$ cat config.mk
export PLATFORM = ihp-sg13g2
export DESIGN_NAME = ex_issue_ctrl_flat
export DESIGN_NICKNAME = d
export VERILOG_FILES = /design/src/rtl/ex_issue_ctrl_if.sv /design/src/rtl/ex_issue_ctrl.sv /design/src/flat_wrapper.sv
export SDC_FILE = /design/constraint.sdc
export NUM_CORES = 1
export LEC_CHECK = 0
export ABC_AREA = 1
export BUFFER_PORTS_ARGS = -buffer_cell sg13g2_buf_4
export CORE_MARGIN = 25
export CORE_UTILIZATION = 54
export CTS_CLUSTER_DIAMETER = 60
export DETAILED_ROUTE_END_ITERATION = 10
export PLACE_DENSITY = 0.83
export SETUP_SLACK_MARGIN = 0.2
export SLEW_MARGIN = 20
export SYNTH_ARGS = -nofsm -noshare
export SYNTH_HDL_FRONTEND = slang
export SYNTH_SLANG_ARGS = --single-unit
$ cat constraint.sdc
create_clock -name clk -period 1.71 [get_ports clk]
set_clock_uncertainty 0.05 [all_clocks]
set_input_delay 0.342 -clock clk [delete_from_list [all_inputs] [get_ports clk]]
set_output_delay 0.342 -clock clk [all_outputs]
set_load 0.005 [all_outputs]
$ cat src/rtl/ex_issue_ctrl_if.sv
// Decode, execute and writeback signal bundle for the issue controller.
interface ex_issue_ctrl_if;
  logic       dec_valid;
  logic       dec_ready;
  logic [3:0] dec_alu_control;
  logic [4:0] dec_rs1;
  logic [4:0] dec_rs2;
  logic [4:0] dec_rd;
  logic       dec_reg_write;
  logic       ex_valid;
  logic [3:0] ex_alu_control;
  logic [4:0] ex_rs1;
  logic [4:0] ex_rs2;
  logic [4:0] ex_rd;
  logic       ex_reg_write;
  logic       wb_valid;
  logic [4:0] wb_rd;

  modport master (
    output dec_valid, dec_alu_control, dec_rs1, dec_rs2, dec_rd, dec_reg_write,
    output wb_valid, wb_rd,
    input  dec_ready, ex_valid, ex_alu_control, ex_rs1, ex_rs2, ex_rd, ex_reg_write
  );

  modport slave (
    input  dec_valid, dec_alu_control, dec_rs1, dec_rs2, dec_rd, dec_reg_write,
    input  wb_valid, wb_rd,
    output dec_ready, ex_valid, ex_alu_control, ex_rs1, ex_rs2, ex_rd, ex_reg_write
  );
endinterface

$ cat src/rtl/ex_issue_ctrl.sv
// Issue sequencer: scoreboard-based RAW/WAW stall, post-jump drain and a
// registered single-cycle issue pulse to execute.
module ex_issue_ctrl #(
  parameter int NUM_REGS       = 32,
  parameter int JUMP_DRAIN_CYC = 2,
  parameter int STALL_CNT_W    = 16
) (
  input  logic                   clk,
  input  logic                   rst,
  ex_issue_ctrl_if.slave         bus,
  output logic                   jump_pending,
  output logic                   illegal_op,
  output logic [STALL_CNT_W-1:0] stall_cnt
);

  localparam int DW = $clog2(JUMP_DRAIN_CYC + 2);

  typedef enum logic [3:0] {
    OP_NOP  = 4'b0000,
    OP_ADD  = 4'b0001,
    OP_ADDI = 4'b0010,
    OP_JUMP = 4'b0011
  } op_e;

  typedef enum logic {
    S_RUN   = 1'b0,
    S_DRAIN = 1'b1
  } state_e;

  state_e                r_state, w_state_nxt;
  logic [DW-1:0]         r_cnt, w_cnt_nxt;
  logic [NUM_REGS-1:0]   r_sb, w_sb_nxt;
  logic                  r_ex_valid;
  logic [3:0]            r_ex_alu_control;
  logic [4:0]            r_ex_rs1, r_ex_rs2, r_ex_rd;
  logic                  r_ex_reg_write;
  logic                  r_illegal;
  logic [STALL_CNT_W-1:0] r_stall;

  logic w_uses_rs1, w_uses_rs2, w_is_issue, w_is_jump, w_is_illegal;
  logic w_hazard, w_dec_ready, w_accept;

  // Op decode: which sources are read and whether the op reaches execute.
  always_comb begin
    w_uses_rs1   = 1'b0;
    w_uses_rs2   = 1'b0;
    w_is_issue   = 1'b0;
    w_is_jump    = 1'b0;
    w_is_illegal = 1'b0;
    case (bus.dec_alu_control)
      OP_NOP:  ;
      OP_ADD:  begin w_uses_rs1 = 1'b1; w_uses_rs2 = 1'b1; w_is_issue = 1'b1; end
      OP_ADDI: begin w_uses_rs1 = 1'b1; w_is_issue = 1'b1; end
      OP_JUMP: begin w_is_issue = 1'b1; w_is_jump = 1'b1; end
      default: w_is_illegal = 1'b1;
    endcase
  end

  // Hazards look only at the registered scoreboard; r0 is never pending.
  always_comb begin
    w_hazard = 1'b0;
    if (w_uses_rs1 && bus.dec_rs1 != '0 && r_sb[bus.dec_rs1]) w_hazard = 1'b1;
    if (w_uses_rs2 && bus.dec_rs2 != '0 && r_sb[bus.dec_rs2]) w_hazard = 1'b1;
    if (bus.dec_reg_write && bus.dec_rd != '0 && r_sb[bus.dec_rd]) w_hazard = 1'b1;
    w_dec_ready = (r_state == S_RUN) && !w_hazard;
    w_accept    = bus.dec_valid && w_dec_ready;
  end

  always_comb begin
    w_state_nxt = r_state;
    w_cnt_nxt   = r_cnt;
    case (r_state)
      S_RUN: begin
        if (w_accept && w_is_jump && JUMP_DRAIN_CYC > 0) begin
          w_state_nxt = S_DRAIN;
          w_cnt_nxt   = DW'(JUMP_DRAIN_CYC);
        end
      end
      S_DRAIN: begin
        w_cnt_nxt = r_cnt - DW'(1);
        if (r_cnt <= DW'(1)) w_state_nxt = S_RUN;
      end
      default: w_state_nxt = S_RUN;
    endcase
  end

  // Clear before set so a same-cycle retire and new write leaves the bit set.
  always_comb begin
    w_sb_nxt = r_sb;
    if (bus.wb_valid && bus.wb_rd != '0) w_sb_nxt[bus.wb_rd] = 1'b0;
    if (w_accept && w_is_issue && bus.dec_reg_write && bus.dec_rd != '0)
      w_sb_nxt[bus.dec_rd] = 1'b1;
    w_sb_nxt[0] = 1'b0;
  end

  always_ff @(posedge clk) begin
    if (rst) begin
      r_state <= S_RUN;
      r_cnt   <= '0;
      r_sb    <= '0;
    end else begin
      r_state <= w_state_nxt;
      r_cnt   <= w_cnt_nxt;
      r_sb    <= w_sb_nxt;
    end
  end

  always_ff @(posedge clk) begin
    if (rst) begin
      r_ex_valid       <= 1'b0;
      r_ex_alu_control <= '0;
      r_ex_rs1         <= '0;
      r_ex_rs2         <= '0;
      r_ex_rd          <= '0;
      r_ex_reg_write   <= 1'b0;
      r_illegal        <= 1'b0;
      r_stall          <= '0;
    end else begin
      r_ex_valid <= w_accept && w_is_issue;
      r_illegal  <= w_accept && w_is_illegal;
      if (w_accept && w_is_issue) begin
        r_ex_alu_control <= bus.dec_alu_control;
        r_ex_rs1         <= bus.dec_rs1;
        r_ex_rs2         <= bus.dec_rs2;
        r_ex_rd          <= bus.dec_rd;
        r_ex_reg_write   <= bus.dec_reg_write;
      end
      if (bus.dec_valid && !w_dec_ready && r_stall != '1)
        r_stall <= r_stall + STALL_CNT_W'(1);
    end
  end

  assign bus.dec_ready      = w_dec_ready;
  assign bus.ex_valid       = r_ex_valid;
  assign bus.ex_alu_control = r_ex_alu_control;
  assign bus.ex_rs1         = r_ex_rs1;
  assign bus.ex_rs2         = r_ex_rs2;
  assign bus.ex_rd          = r_ex_rd;
  assign bus.ex_reg_write   = r_ex_reg_write;
  assign jump_pending       = (r_state == S_DRAIN);
  assign illegal_op         = r_illegal;
  assign stall_cnt          = r_stall;

endmodule

$ cat src/flat_wrapper.sv
// flat-port wrapper written by rule: the top's interface ports become plain ports
module ex_issue_ctrl_flat 
#(
  parameter int NUM_REGS       = 32,
  parameter int JUMP_DRAIN_CYC = 2,
  parameter int STALL_CNT_W    = 16
)
  (clk, rst, jump_pending, illegal_op, stall_cnt, bus_dec_valid, bus_dec_alu_control, bus_dec_rs1, bus_dec_rs2, bus_dec_rd, bus_dec_reg_write, bus_wb_valid, bus_wb_rd, bus_dec_ready, bus_ex_valid, bus_ex_alu_control, bus_ex_rs1, bus_ex_rs2, bus_ex_rd, bus_ex_reg_write);
  ex_issue_ctrl_if bus_i ();
  input  logic clk;
  input  logic rst;
  output logic jump_pending;
  output logic illegal_op;
  output logic [STALL_CNT_W-1:0] stall_cnt;
  input wire logic [$bits(bus_i.dec_valid)-1:0] bus_dec_valid;
  input wire logic [$bits(bus_i.dec_alu_control)-1:0] bus_dec_alu_control;
  input wire logic [$bits(bus_i.dec_rs1)-1:0] bus_dec_rs1;
  input wire logic [$bits(bus_i.dec_rs2)-1:0] bus_dec_rs2;
  input wire logic [$bits(bus_i.dec_rd)-1:0] bus_dec_rd;
  input wire logic [$bits(bus_i.dec_reg_write)-1:0] bus_dec_reg_write;
  input wire logic [$bits(bus_i.wb_valid)-1:0] bus_wb_valid;
  input wire logic [$bits(bus_i.wb_rd)-1:0] bus_wb_rd;
  output wire logic [$bits(bus_i.dec_ready)-1:0] bus_dec_ready;
  output wire logic [$bits(bus_i.ex_valid)-1:0] bus_ex_valid;
  output wire logic [$bits(bus_i.ex_alu_control)-1:0] bus_ex_alu_control;
  output wire logic [$bits(bus_i.ex_rs1)-1:0] bus_ex_rs1;
  output wire logic [$bits(bus_i.ex_rs2)-1:0] bus_ex_rs2;
  output wire logic [$bits(bus_i.ex_rd)-1:0] bus_ex_rd;
  output wire logic [$bits(bus_i.ex_reg_write)-1:0] bus_ex_reg_write;
  assign bus_i.dec_valid = bus_dec_valid;
  assign bus_i.dec_alu_control = bus_dec_alu_control;
  assign bus_i.dec_rs1 = bus_dec_rs1;
  assign bus_i.dec_rs2 = bus_dec_rs2;
  assign bus_i.dec_rd = bus_dec_rd;
  assign bus_i.dec_reg_write = bus_dec_reg_write;
  assign bus_i.wb_valid = bus_wb_valid;
  assign bus_i.wb_rd = bus_wb_rd;
  assign bus_dec_ready = bus_i.dec_ready;
  assign bus_ex_valid = bus_i.ex_valid;
  assign bus_ex_alu_control = bus_i.ex_alu_control;
  assign bus_ex_rs1 = bus_i.ex_rs1;
  assign bus_ex_rs2 = bus_i.ex_rs2;
  assign bus_ex_rd = bus_i.ex_rd;
  assign bus_ex_reg_write = bus_i.ex_reg_write;
  ex_issue_ctrl #(.NUM_REGS(NUM_REGS), .JUMP_DRAIN_CYC(JUMP_DRAIN_CYC), .STALL_CNT_W(STALL_CNT_W)) u_core (.clk(clk), .rst(rst), .bus(bus_i), .jump_pending(jump_pending), .illegal_op(illegal_op), .stall_cnt(stall_cnt));
endmodule
Word level (Yosys, flattened, before mapping)
Index checks and enable logic that the tools add are counted.
{"block": "op_classes", "n_lt_le_gt_ge": 7, "bitwise": 4, "add_sub_neg": 2, "n_reduce_logical": 28, "eq_ne": 5, "muxes": 25}
{"cell": "$mux W32", "count": 2}
{"cell": "$and A32 B32 Y32", "count": 1}
{"cell": "$not A32 Y32", "count": 1}
{"cell": "$or A32 B32 Y32", "count": 1}
{"cell": "$lt A5 B6 Y1 const B", "count": 4}
{"cell": "$reduce_bool A5 Y1", "count": 4}
{"cell": "$logic_and A1 B1 Y1", "count": 18}
{"cell": "$add A16 B1 Y16 const B", "count": 1}
{"cell": "$ne A16 B16 Y1 const B", "count": 1}
{"cell": "$bmux W1 S5", "count": 3}
{"cell": "$mux W1", "count": 15}
{"cell": "$demux W1 S5", "count": 2}
{"cell": "$ge A5 B1 Y1 const B", "count": 2}
{"cell": "$eq A4 B2 Y1 const B", "count": 2}
{"cell": "$eq A4 B1 Y1 const B", "count": 1}
{"cell": "$logic_not A4 Y1", "count": 1}
{"cell": "$pmux W2 S2", "count": 1}
{"cell": "$reduce_or A4 Y1", "count": 1}
{"cell": "$reduce_or A3 Y1", "count": 1}
{"cell": "$le A2 B1 Y1 const B", "count": 1}
{"cell": "$logic_not A1 Y1", "count": 2}
{"cell": "$mux W2", "count": 1}
{"cell": "$ne A2 B2 Y1 const B", "count": 1}
{"cell": "$pmux W1 S2", "count": 1}
{"cell": "3 further kinds", "count": 3}
{"block": "word_totals", "output_inout_bits": 40, "word_cells": 83, "in_bits": 29, "register_bits": 73}

Depth between registers and ports, before layout
Gate-level depths: netlist of the first run.
{"block": "logic_depth", "word_depth": 15, "ltp_mapped": 21}

Worst setup path before layout of the first run
Ideal clock, no wire load.
{"block": "synth_timing", "path_kind": "input to register", "from": "in bus_dec_rd[1]", "to": "reg u_core.r_ex_rd[0] (netlist: u_core.bus.ex_rd[0])", "setup_slack_ps": -61, "required_time_ps": 1533, "arrival_ps": 1594, "cell_stages": 21, "setup_time_ps": 127, "path_cell_list": "buf_16 inv_4 nand2_2 buf_8 nor2_1 nor2_1 nand2_1 nand2_1 nand2_1 nor2_1 nand2_1 nand2_1 nand2_2 nor2_2 nand3_1 nor2b_2 buf_8 buf_16 buf_16 nor2_1 nor3_2"}
{"block": "synth_between", "elab_chain_len": 8, "elab_cells_between_ends": 10}
{"item": "start: declaration", "line_no": "flat_wrapper.sv:19", "source": "input wire logic [$bits(bus_i.dec_rd)-1:0] bus_dec_rd;"}
{"item": "$bmux W1 S5 or $reduce_bool A5 Y1 (tied branches)", "line_no": "ex_issue_ctrl.sv:64", "source": "if (bus.dec_reg_write && bus.dec_rd != '0 && r_sb[bus.dec_rd]) w_hazard = 1'b1;"}
{"item": "$mux W1 (implied by the code) or $logic_and A1 B1 Y1 (tied branches)", "line_no": "ex_issue_ctrl.sv:64"}
{"item": "$logic_and A1 B1 Y1 (*)", "line_no": "ex_issue_ctrl.sv:64"}
{"item": "$mux W1 (*)", "line_no": "ex_issue_ctrl.sv:64"}
{"item": "$logic_not A1 Y1 (*)", "line_no": "ex_issue_ctrl.sv:65", "source": "w_dec_ready = (r_state == S_RUN) && !w_hazard;"}
{"item": "$logic_and A1 B1 Y1 (*)", "line_no": "ex_issue_ctrl.sv:65"}
{"item": "net bus_dec_ready", "line_no": "flat_wrapper.sv:23", "source": "output wire logic [$bits(bus_i.dec_ready)-1:0] bus_dec_ready;"}
{"item": "$logic_and A1 B1 Y1 (*)", "line_no": "ex_issue_ctrl.sv:66", "source": "w_accept = bus.dec_valid && w_dec_ready;"}
{"item": "$logic_and A1 B1 Y1 (*)", "line_no": "ex_issue_ctrl.sv:121", "source": "if (w_accept && w_is_issue) begin"}
{"item": "end signal: assignment", "line_no": "ex_issue_ctrl.sv:125", "source": "r_ex_rd <= bus.dec_rd;"}
{"item": "end: declaration", "line_no": "ex_issue_ctrl.sv:35", "source": "logic [4:0] r_ex_rs1, r_ex_rs2, r_ex_rd;"}
The timed path passes the listed nets; every way through them passes the cells marked *. The select of a mux whose other input is x is not followed.
A chain may end at the register's enable or synchronous reset.

Worst setup path after layout of the first run
{"block": "layout_timing", "from": "in bus_dec_rd[0]", "to": "reg u_core.r_sb[11]"}
{"block": "layout_between", "elab_chain_len": 11, "elab_cells_between_ends": 19}
{"item": "$bmux W1 S5 or $reduce_bool A5 Y1 (tied branches)", "line_no": "ex_issue_ctrl.sv:64, ex_issue_ctrl.sv:91"}
{"item": "$mux W1 (implied by the code) or $logic_and A1 B1 Y1 (tied branches)", "line_no": "ex_issue_ctrl.sv:64"}
{"item": "$logic_and A1 B1 Y1", "line_no": "ex_issue_ctrl.sv:64"}
{"item": "$mux W1", "line_no": "ex_issue_ctrl.sv:64"}
{"item": "$logic_not A1 Y1", "line_no": "ex_issue_ctrl.sv:65"}
{"item": "$logic_and A1 B1 Y1", "line_no": "ex_issue_ctrl.sv:65"}
{"item": "$logic_and A1 B1 Y1", "line_no": "ex_issue_ctrl.sv:66"}
{"item": "$logic_and A1 B1 Y1 (3 in series)", "line_no": "ex_issue_ctrl.sv:91", "source": "if (w_accept && w_is_issue && bus.dec_reg_write && bus.dec_rd != '0)"}
{"item": "$mux W32 (*)", "line_no": "ex_issue_ctrl.sv:91"}
{"item": "end signal: assignment", "line_no": "ex_issue_ctrl.sv:104", "source": "r_sb <= w_sb_nxt;"}
{"item": "end: declaration", "line_no": "ex_issue_ctrl.sv:32", "source": "logic [NUM_REGS-1:0] r_sb, w_sb_nxt;"}
Mark *: on every way between the ends. The rest lies on a longest branch, timed or not. The select of a mux whose other input is x is not followed.

==> results of run 1 <==
[cell families after synthesis]
kind of cell    synth area share (%)
buf+inv                         12.1
flops                           39.4
simple gates                    37.2
xor+xnor                       0.486
compound gates                  10.7
other cells                   0.0811
[routing by layer]
| metal | track usage, % | vias up | share of wire (%) |
|---|---|---|---|
| Metal3 | 14.7 | 625 | 38 |
| Metal5 | 0 | - | 0.43 |
| Metal2 | 27.7 | 2943 | 47 |
| Metal1 | - | 2821 | - |
| Metal4 | 0.972 | 34 | 15 |
[flip-flops by register name (all words and copies together), names as in the netlist, 2 cells and up]
signal / cells
u_core.bus.ex_rs2: 5
u_core.r_cnt: 2
u_core.bus.ex_rs1: 5
u_core.r_sb: 31
u_core.bus.ex_alu_control: 4
u_core.stall_cnt: 16
u_core.bus.ex_rd: 5
[metrics by stage]
step | instance area [µm²] | worst slack (ns) | power [mW] | TNS (ns)
2_1_floorplan | 9590 | -0.0339 | 2.57 | -0.500
3_5_place_dp | 10900 | -0.600 | 2.71 | -20.33
4_1_cts | 12500 | -0.0884 | 3.99 | -0.177
5_1_grt | 13100 | -0.343 | 4.18 | -19.01
3_3_place_gp | 10900 | -0.182 | 2.70 | -9.37
6_report | 13100 | -0.277 | 4.07 | -14.83
[worst paths after layout]
path / from / slack [ns] / cells past startpoint / end
worst min-delay path: rst / 0.13 / 2 / u_core.bus.ex_reg_write
worst max register to register: u_core.r_sb[24] / -0.25 / 20 / u_core.r_sb[11]
worst min register to register: u_core.bus.ex_alu_control[3] / 0.25 / 1 / u_core.bus.ex_alu_control[3]
worst max-delay path: bus_dec_rd[0] / -0.28 / 21 / u_core.r_sb[11]
[cell usage in the layout (no fill, tap or decap), types with 20 or more instances in the layout]
cell type / n
buf_1: 114
nand2_1: 92
nor2_1: 90
nand3_1: 89
tiehi: 72
buf_4: 68
nor2_2: 49
o21ai_1: 47
dfrbpq_1: 45
inv_1: 43
buf_8: 38
a21oi_1: 36
dfrbpq_2: 27
nand2_2: 26
buf_2: 24
a21oi_2: 22
nor3_2: 21
inv_2: 20
[area by class of cell]
cell class	count	area [µm²]
clock buffers	17	392
clock inverters	8	43.5
fillers	537	2870
inverters	70	546
multi-input cells	510	4770
flip-flops and latches	72	3580
tie cells	72	523
repair buffers	243	3260
[power groups by stage]
stage	clock, mW	sequential, mW	combinational [mW]
global placement	0	2.34	0.358
global route	1.33	2.32	0.539
finish	1.25	2.32	0.507
floorplan	0	2.34	0.231
detailed placement	0	2.34	0.369
CTS	1.23	2.32	0.439
[what timing repair did]
item	4_1_cts	5_1_grt
pin swaps	27	36
gates resized for setup	139	83
setup buffers	48	19
endpoints found under the setup margin	70	73
==> results.json, run 1 <==
{
  "root_buffer": "buf_4",
  "dp_hpwl_um": 17200,
  "cts_buffers": 17,
  "via_per_inst": 6.47,
  "drt-pass1-iter-count": 5,
  "place.gp.congestion": 0.526,
  "die_y_um": 179,
  "wl_metal3_um": 11000,
  "overflow": 0,
  "worst-setup-path-type": "in2reg",
  "slowest_stage": "nand3_1",
  "metal2Wirelength_um": 13500,
  "drt-total-wl_um": 28900,
  "synth_area_leaders": "dfrbpq_1, nor2_1, nand3_1",
  "cts.sinks": 72,
  "hold_ws_ns": 0.130,
  "crit_family": "simple AND/OR/NAND/NOR gates",
  "outcome": "complete, but fails checks",
  "insertion_delay_ns": 0.34,
  "critPathMaxFanout": 8,
  "synth_seq_cells": 72,
  "portBuffers": 68,
  "grt_max_degree": 17,
  "path_buf_inv": 6,
  "hold_buffers": 0,
  "syn_inst": 689,
  "initial_core_util_pct": 56.0,
  "synth.most_common_cell": "nor2_1",
  "internal-power_mw": 3.26,
  "power_frac_comb_pct": 12.4,
  "swShare_pct": 20.1,
  "taps": 0,
  "min_path_type": "in2reg",
  "antenna_found_initial": 0,
  "final-instance-count-excl-fill": 992,
  "drv_fanout": 1,
  "clock.fmax_mhz": 503,
  "irDropWorstVdd_mv": 14.4,
  "p_leak_nw": 317,
  "placement_rows": 33,
  "seq_power_share_pct": 57.0,
  "wl_metal4_um": 4360,
  "ys_seq_area_share_pct": 39.4,
  "clk_pin_slew_ns": 0.04,
  "pin_count": 69,
  "antenna_left": 0,
  "ys_types": 28,
  "power.density_nw_per_um2": 311,
  "nNetsFinal": 1015,
  "drtIter0Drc": 676,
  "drc": 0,
  "antenna-diode-count": 0,
  "synth_top_area_share_pct": 39.4,
  "rsz0062_at_grt": "true",
  "dieArea_um2": 32000,
  "dp.cells": 900,
  "yosys.area.top_type": "dfrbpq_1",
  "synth_commonest_cells": "nor2_1, nand2_1, nand3_1",
  "slew_violations": 0,
  "grtUsageTotal_pct": 10.4,
  "slew_headroom_pct": 86.6,
  "setup-violations-final": 72,
  "required_ns": 1.87,
  "area_delta_synth_final_pct": 46.5,
  "violations": "max-fanout violations, negative setup slack",
  "avgSynthCellArea_um2": 13.0,
  "critPathArrivalTime_ns": 2.15,
  "core_um2": 16000,
  "hold_viol_final": 0,
  "utilization_pct": 82.0,
  "drv_cap": 0,
  "h-tree-depth": 4,
  "crit_top_cell": "nand2_2",
  "period_share_pct": 116,
  "synth_area_um2": 8950,
  "critPathCaptureType": "flop",
  "critPathMaxStageDelay_ns": 0.13,
  "yosysWarnings": 1,
  "grt_pass1_vias": 5583,
  "min_period_ns": 1.99,
  "routed-via-count": 6423,
  "start_kind": "input pin",
  "clock_path_buffers": 2,
  "clkPwrFrac_pct": 30.6,
  "routedWlPerCell_um": 29.2,
  "switchingPower_mw": 0.817,
  "drive_above_1_share_pct": 33.7,
  "cts_tree": "built",
  "grt_pass1_wl_um": 37600,
  "tightest_slew_ns": 0.335,
  "worst_slack_ns": -0.277,
  "die_w_um": 179,
  "cp_cell_sequence": "buf_4 -> buf_1 -> nand2_2 -> nor2_1 -> nor2_1 -> nand2_1 -> nand2_1 -> nand2_1 -> nor2_2 -> nand2_2 -> nand2_2 -> nand2_2 -> nor2_2 -> buf_1 -> nand3_1 -> nor2b_2 -> buf_8 -> buf_2 -> buf_8 -> nand3_1 -> a21oi_1",
  "synth_flop_cell": "dfrbpq_1"
}
Note: power is estimated with default switching activity, not from simulation.
==> run 2: changes to the inputs <==
--- a/config.mk
+++ b/config.mk
@@ -12,8 +12,8 @@
 export CTS_CLUSTER_DIAMETER = 60
 export DETAILED_ROUTE_END_ITERATION = 10
 export PLACE_DENSITY = 0.83
+export RECOVER_POWER = 50
 export SETUP_SLACK_MARGIN = 0.2
-export SLEW_MARGIN = 20
 export SYNTH_ARGS = -nofsm -noshare
 export SYNTH_HDL_FRONTEND = slang
 export SYNTH_SLANG_ARGS = --single-unit
==> run 2 against run 1 <==
Against the previous run: the run still ends with max-fanout violations, negative setup slack unresolved; non-clock buffer count unchanged; sequential power about the same; maximum frequency down 0.39%; sequential share of layout area about the same; critical path type unchanged; highest routed layer unchanged; worst setup slack worse by 0.0078 ns; global-route usage unchanged; routed wire length about the same; first-iteration DRC count down 4.6%; power down 0.11%; largest power group unchanged; final cell count unchanged; utilization about the same; combinational power about the same.
==> results.json, run 2 (same netlist as run 1, synthesis figures left out) <==
{
  "outcome": "complete, but fails checks",
  "violations": "max-fanout violations, negative setup slack",
  "tightest_slew_ns": 0.334,
  "mostFrequentLayoutCells": "buf_1, nand2_1, nor2_1",
  "dieArea_um2": 32000,
  "nNetsFinal": 1015,
  "overflow": 0,
  "core_um2": 16000,
  "fin_setup_tns_ns": -15.32,
  "placement_rows": 33,
  "clock_path_buffers": 2,
  "final_common_cell": "buf_1",
  "hold_viol_final": 0,
  "grt_pass1_vias": 5583,
  "drt-pass1-iter-count": 5,
  "cts_tree": "built",
  "wl_metal4_um": 4280,
  "antenna_left": 0,
  "drive_above_1_share_pct": 31.7,
  "initial_core_util_pct": 56.0,
  "antenna-diode-count": 0,
  "portBuffers": 68,
  "largest-register": "u_core.r_sb",
  "drtIter0Drc": 645,
  "start_kind": "input pin",
  "die_y_um": 179,
  "fin_total_pwr_mw": 4.07,
  "largest_register_ffs": 31,
  "wl_metal3_um": 10900,
  "critPathMaxFanout": 8,
  "area_delta_synth_final_pct": 46.4,
  "root_buffer": "buf_4",
  "drv_cap": 0,
  "p_leak_nw": 314,
  "clk_pin_slew_ns": 0.03,
  "grt_max_degree": 17,
  "die_w_um": 179,
  "setup-violations-final": 72,
  "final_area_um2": 13100,
  "worst_slack_ns": -0.285,
  "period_share_pct": 117,
  "slew_headroom_pct": 86.7,
  "metal2Wirelength_um": 13600,
  "hold_buffers": 0,
  "h-tree-depth": 4,
  "slew_violations": 0,
  "clock.fmax_mhz": 501,
  "rsz0062_at_grt": "true",
  "via_per_inst": 6.44,
  "pin_count": 69,
  "taps": 0,
  "critPathArrivalTime_ns": 2.15,
  "min_period_ns": 1.99,
  "drc": 0,
  "dp_hpwl_um": 17200,
  "irDropWorstVdd_mv": 13.7,
  "critPathCaptureType": "flop",
  "cts.sinks": 72,
  "drt-total-wl_um": 28900,
  "worst-setup-path-type": "in2reg",
  "cts_buffers": 17,
  "power.density_nw_per_um2": 311,
  "hold_ws_ns": 0.133,
  "grtUsageTotal_pct": 10.4,
  "antenna_found_initial": 0,
  "postPlaceCellArea_um2": 10900,
  "drv_fanout": 1,
  "insertion_delay_ns": 0.34,
  "routedWlPerCell_um": 29.2,
  "place.gp.congestion": 0.526,
  "routed-via-count": 6391,
  "min_path_type": "in2reg",
  "required_ns": 1.87,
  "grt_pass1_wl_um": 37600
}
==> run 2: cell types whose count changed in the layout (fill, tap and decap cells not counted) <==
| cell | previous run | this run |
|---|---|---|
| buf_1 | 114 | 115 |
| buf_4 | 68 | 48 |
| dlygate4sd2_1 | 0 | 19 |
==> run 2: cell type report <==
| type | instances | area, µm² |
|---|---|---|
| tie cells | 72 | 523 |
| clock buffers | 17 | 392 |
| flip-flops and latches | 72 | 3580 |
| multi-input cells | 510 | 4770 |
| repair buffers | 243 | 3260 |
| clock inverters | 8 | 43.5 |
| fillers | 538 | 2880 |
| inverters | 70 | 546 |
==> run 2: final timing paths <==
| kind | from | to | slack (ns) | depth (start not counted) |
|---|---|---|---|---|
| min | rst | u_core.bus.ex_reg_write | 0.13 | 2 |
| min reg2reg | u_core.bus.ex_alu_control[3] | u_core.bus.ex_alu_control[3] | 0.24 | 1 |
| max | bus_dec_rd[0] | u_core.r_sb[11] | -0.28 | 21 |
| max reg2reg | u_core.r_sb[24] | u_core.r_sb[11] | -0.25 | 20 |
==> run 2: metrics by stage <==
step           utilization, %  setup slack, ns  cells
5_1_grt                  82.0           -0.343    992
3_5_place_dp             68.0           -0.600    900
6_report                 82.0           -0.285    992
4_1_cts                  78.2          -0.0884    973
2_1_floorplan               -          -0.0339    760
3_3_place_gp             67.9           -0.182    897
==> run 2: repair_timing <==
item / in CTS / in global routing
setup endpoints to repair: 70 / 73
gates cloned: 0 / 0
setup buffers: 48 / 19
pin swaps: 27 / 36
gates resized for setup: 139 / 83
hold endpoints to repair: 0 / 0
==> run 2: worst max-delay path, cell delays in order <==
cell and delay (ns):
buf_4 0.09, buf_1 0.09, nand2_2 0.09, nor2_1 0.07, nor2_1 0.09, nand2_1 0.12, nand2_1 0.07, nand2_1 0.08
nor2_2 0.06, nand2_2 0.07, nand2_2 0.05, nand2_2 0.05, nor2_2 0.06, buf_1 0.08, nand3_1 0.13, nor2b_2 0.13
buf_8 0.13, buf_2 0.09, buf_8 0.07, nand3_1 0.08, a21oi_1 0.09
==> run 2: where the power goes <==
part           internal (mW)  switching, mW  total (mW)
Sequential              2.31         0.0102        2.32
Combinational          0.224          0.280       0.505
Clock                  0.720          0.526        1.25
Total                   3.25          0.816        4.07
==> run 2: routing by layer <==
layer,part of all wire [%],global-route usage [%]
Metal2,47,27.7
Metal3,38,14.7
Metal4,15,0.972
Metal5,0.45,0
==> run 3: changes to the inputs <==
--- a/config.mk
+++ b/config.mk
@@ -11,6 +11,7 @@
 export CORE_UTILIZATION = 54
 export CTS_CLUSTER_DIAMETER = 60
 export DETAILED_ROUTE_END_ITERATION = 10
+export GPL_ROUTABILITY_DRIVEN = 0
 export PLACE_DENSITY = 0.83
 export RECOVER_POWER = 50
 export SETUP_SLACK_MARGIN = 0.2
==> constraint.sdc (replaced) <==
create_clock -name clk -period 1.71 [get_ports clk]
set_clock_uncertainty 0.05 [all_clocks]
set_input_delay 0.2565 -clock clk [delete_from_list [all_inputs] [get_ports clk]]
set_output_delay 0.2565 -clock clk [all_outputs]
set_load 0.005 [all_outputs]
==> run 3 against run 2 <==
Against the previous run: the run still ends with max-fanout violations, negative setup slack unresolved; first-iteration DRC count up 44%; sequential share of layout area down 0.21 points; sequential power about the same; final cell count up 1.4%; register-to-register slack worse by 0.04 ns; clock power up 8%; global-route usage up 0.99 points; hold slack worse by 0.079 ns; via count up 4.6%; maximum frequency down 0.16%; routed wire length up 11%; critical path type is now reg2reg; critical endpoint is now u_core.stall_cnt[8]; largest cell class unchanged; highest routed layer unchanged.
==> results.json, run 3 (same netlist as run 1, synthesis figures left out) <==
{
  "final_area_um2": 13200,
  "hold_viol_final": 0,
  "dieArea_um2": 32000,
  "period_share_pct": 117,
  "drive_above_1_share_pct": 32.8,
  "grt_pass1_wl_um": 40900,
  "clk_pin_slew_ns": 0.04,
  "switchingPower_mw": 0.888,
  "clkPwrFrac_pct": 32.3,
  "worst_slack_ns": -0.288,
  "grtUsageTotal_pct": 11.4,
  "dp_hpwl_um": 17400,
  "pin_count": 69,
  "core_um2": 16000,
  "overflow": 0,
  "cp_cell_sequence": "nand3_1 -> nor2b_2 -> nand2_2 -> nor2_2 -> nand3_1 -> buf_1 -> buf_1 -> buf_1 -> buf_1 -> buf_1 -> buf_1 -> buf_1 -> buf_1 -> buf_1 -> buf_1 -> buf_1 -> buf_1 -> o21ai_1 -> nor2_1",
  "routed-via-count": 6685,
  "required_ns": 1.88,
  "largest-register": "u_core.r_sb",
  "dpl_worst_slack_ns": -0.273,
  "nNetsFinal": 1023,
  "drv_fanout": 1,
  "rsz0062_at_grt": "true",
  "die_y_um": 179,
  "drt-total-wl_um": 32100,
  "swShare_pct": 21.3,
  "postPlaceCellArea_um2": 10900,
  "final-instance-count-excl-fill": 1006,
  "utilization_pct": 82.5,
  "area_delta_synth_final_pct": 47.4,
  "power_frac_comb_pct": 12.1,
  "critPathArrivalTime_ns": 2.17,
  "critPathCaptureType": "flop",
  "root_buffer": "buf_4",
  "slew_violations": 0,
  "start_kind": "flop",
  "slew_headroom_pct": 85.9,
  "crit_top_cell": "buf_1",
  "clock_path_buffers": 2,
  "drc": 0,
  "cts.sinks": 72,
  "antenna_left": 0,
  "power.density_nw_per_um2": 316,
  "grt_pass1_vias": 5812,
  "min_path_type": "in2reg",
  "die_w_um": 179,
  "seq_power_share_pct": 55.7,
  "taps": 0,
  "placement_rows": 33,
  "initial_core_util_pct": 56.0,
  "clock.fmax_mhz": 500,
  "violations": "max-fanout violations, negative setup slack",
  "via_per_inst": 6.65,
  "routedWlPerCell_um": 31.9,
  "drtIter0Drc": 930,
  "fin_setup_tns_ns": -13.58,
  "insertion_delay_ns": 0.34,
  "largest_register_ffs": 31,
  "drv_cap": 0,
  "nFillCells": 532,
  "outcome": "complete, but fails checks",
  "hold_ws_ns": 0.0547,
  "portBuffers": 68,
  "wl_metal4_um": 6090,
  "h-tree-depth": 4,
  "p_leak_nw": 306,
  "cts_tree": "built",
  "mostFrequentLayoutCells": "buf_1, nand3_1, nand2_1",
  "wl_metal3_um": 11600,
  "grt_max_degree": 17,
  "internal-power_mw": 3.28,
  "fin_total_pwr_mw": 4.17,
  "final_common_cell": "buf_1",
  "critPathMaxStageDelay_ns": 0.19,
  "worst-setup-path-type": "reg2reg",
  "antenna-diode-count": 0,
  "tightest_slew_ns": 0.354,
  "slowest_stage": "dfrbpq_2",
  "cts_buffers": 17,
  "antenna_found_initial": 0,
  "metal2Wirelength_um": 14100,
  "dp.cells": 895,
  "critPathMaxFanout": 2,
  "irDropWorstVdd_mv": 8.12,
  "setup-violations-final": 73,
  "min_period_ns": 2.00,
  "drt-pass1-iter-count": 5
}
[run 3: critical path, delay by kind of cell (launching register included)]
kind	cells	cell delay, ns
flip-flops	1	0.19
buffers and inverters	12	0.91
AO/OA/AOI/OAI	1	0.10
AND/OR/NAND/NOR	6	0.64
[run 3: power by group through the flow]
stage                     registers (mW)  logic (mW)  clock network (mW)
after floorplan                     2.34       0.231                   0
after global placement              2.34       0.366                   0
after detailed placement            2.34       0.378                   0
after CTS                           2.32       0.425                1.29
after global routing                2.32       0.531                1.42
final                               2.32       0.502                1.35
[run 3: cell type report]
class                           count  area (µm²)  area share [%]
Clock inverter                      8        43.5           0.330
Multi-Input combinational cell    510        4840            36.7
Tie cell                           72         523            3.96
Sequential cell                    72        3570            27.1
Timing Repair Buffer              251        3280            24.9
Clock buffer                       23         435            3.30
Inverter                           70         495            3.75
[run 3: routing by layer]
layer   up-vias  share of wire, %  GRT usage [%]
Metal1     2837                 -              -
Metal3      782                36           15.3
Metal2     3026                44           29.4
Metal5        -              0.75              0
Metal4       40                19           2.93
[run 3: path summary, 6_finish.rpt]
kind,start,to,slack [ns],depth (start not counted)
worst max-delay path,u_core.stall_cnt[1],u_core.stall_cnt[8],-0.29,19
worst max register to register,u_core.stall_cnt[1],u_core.stall_cnt[8],-0.29,19
worst min-delay path,bus_dec_alu_control[0],u_core.bus.ex_alu_control[0],0.05,3
worst min register to register,u_core.bus.ex_alu_control[2],u_core.bus.ex_alu_control[2],0.25,1
[run 3: timing repair]
item / CTS / global route
setup buffers: 64 / 16
setup endpoints to repair: 71 / 73
resized for setup: 109 / 112
hold buffers: 0 / 0
pin swaps: 29 / 56
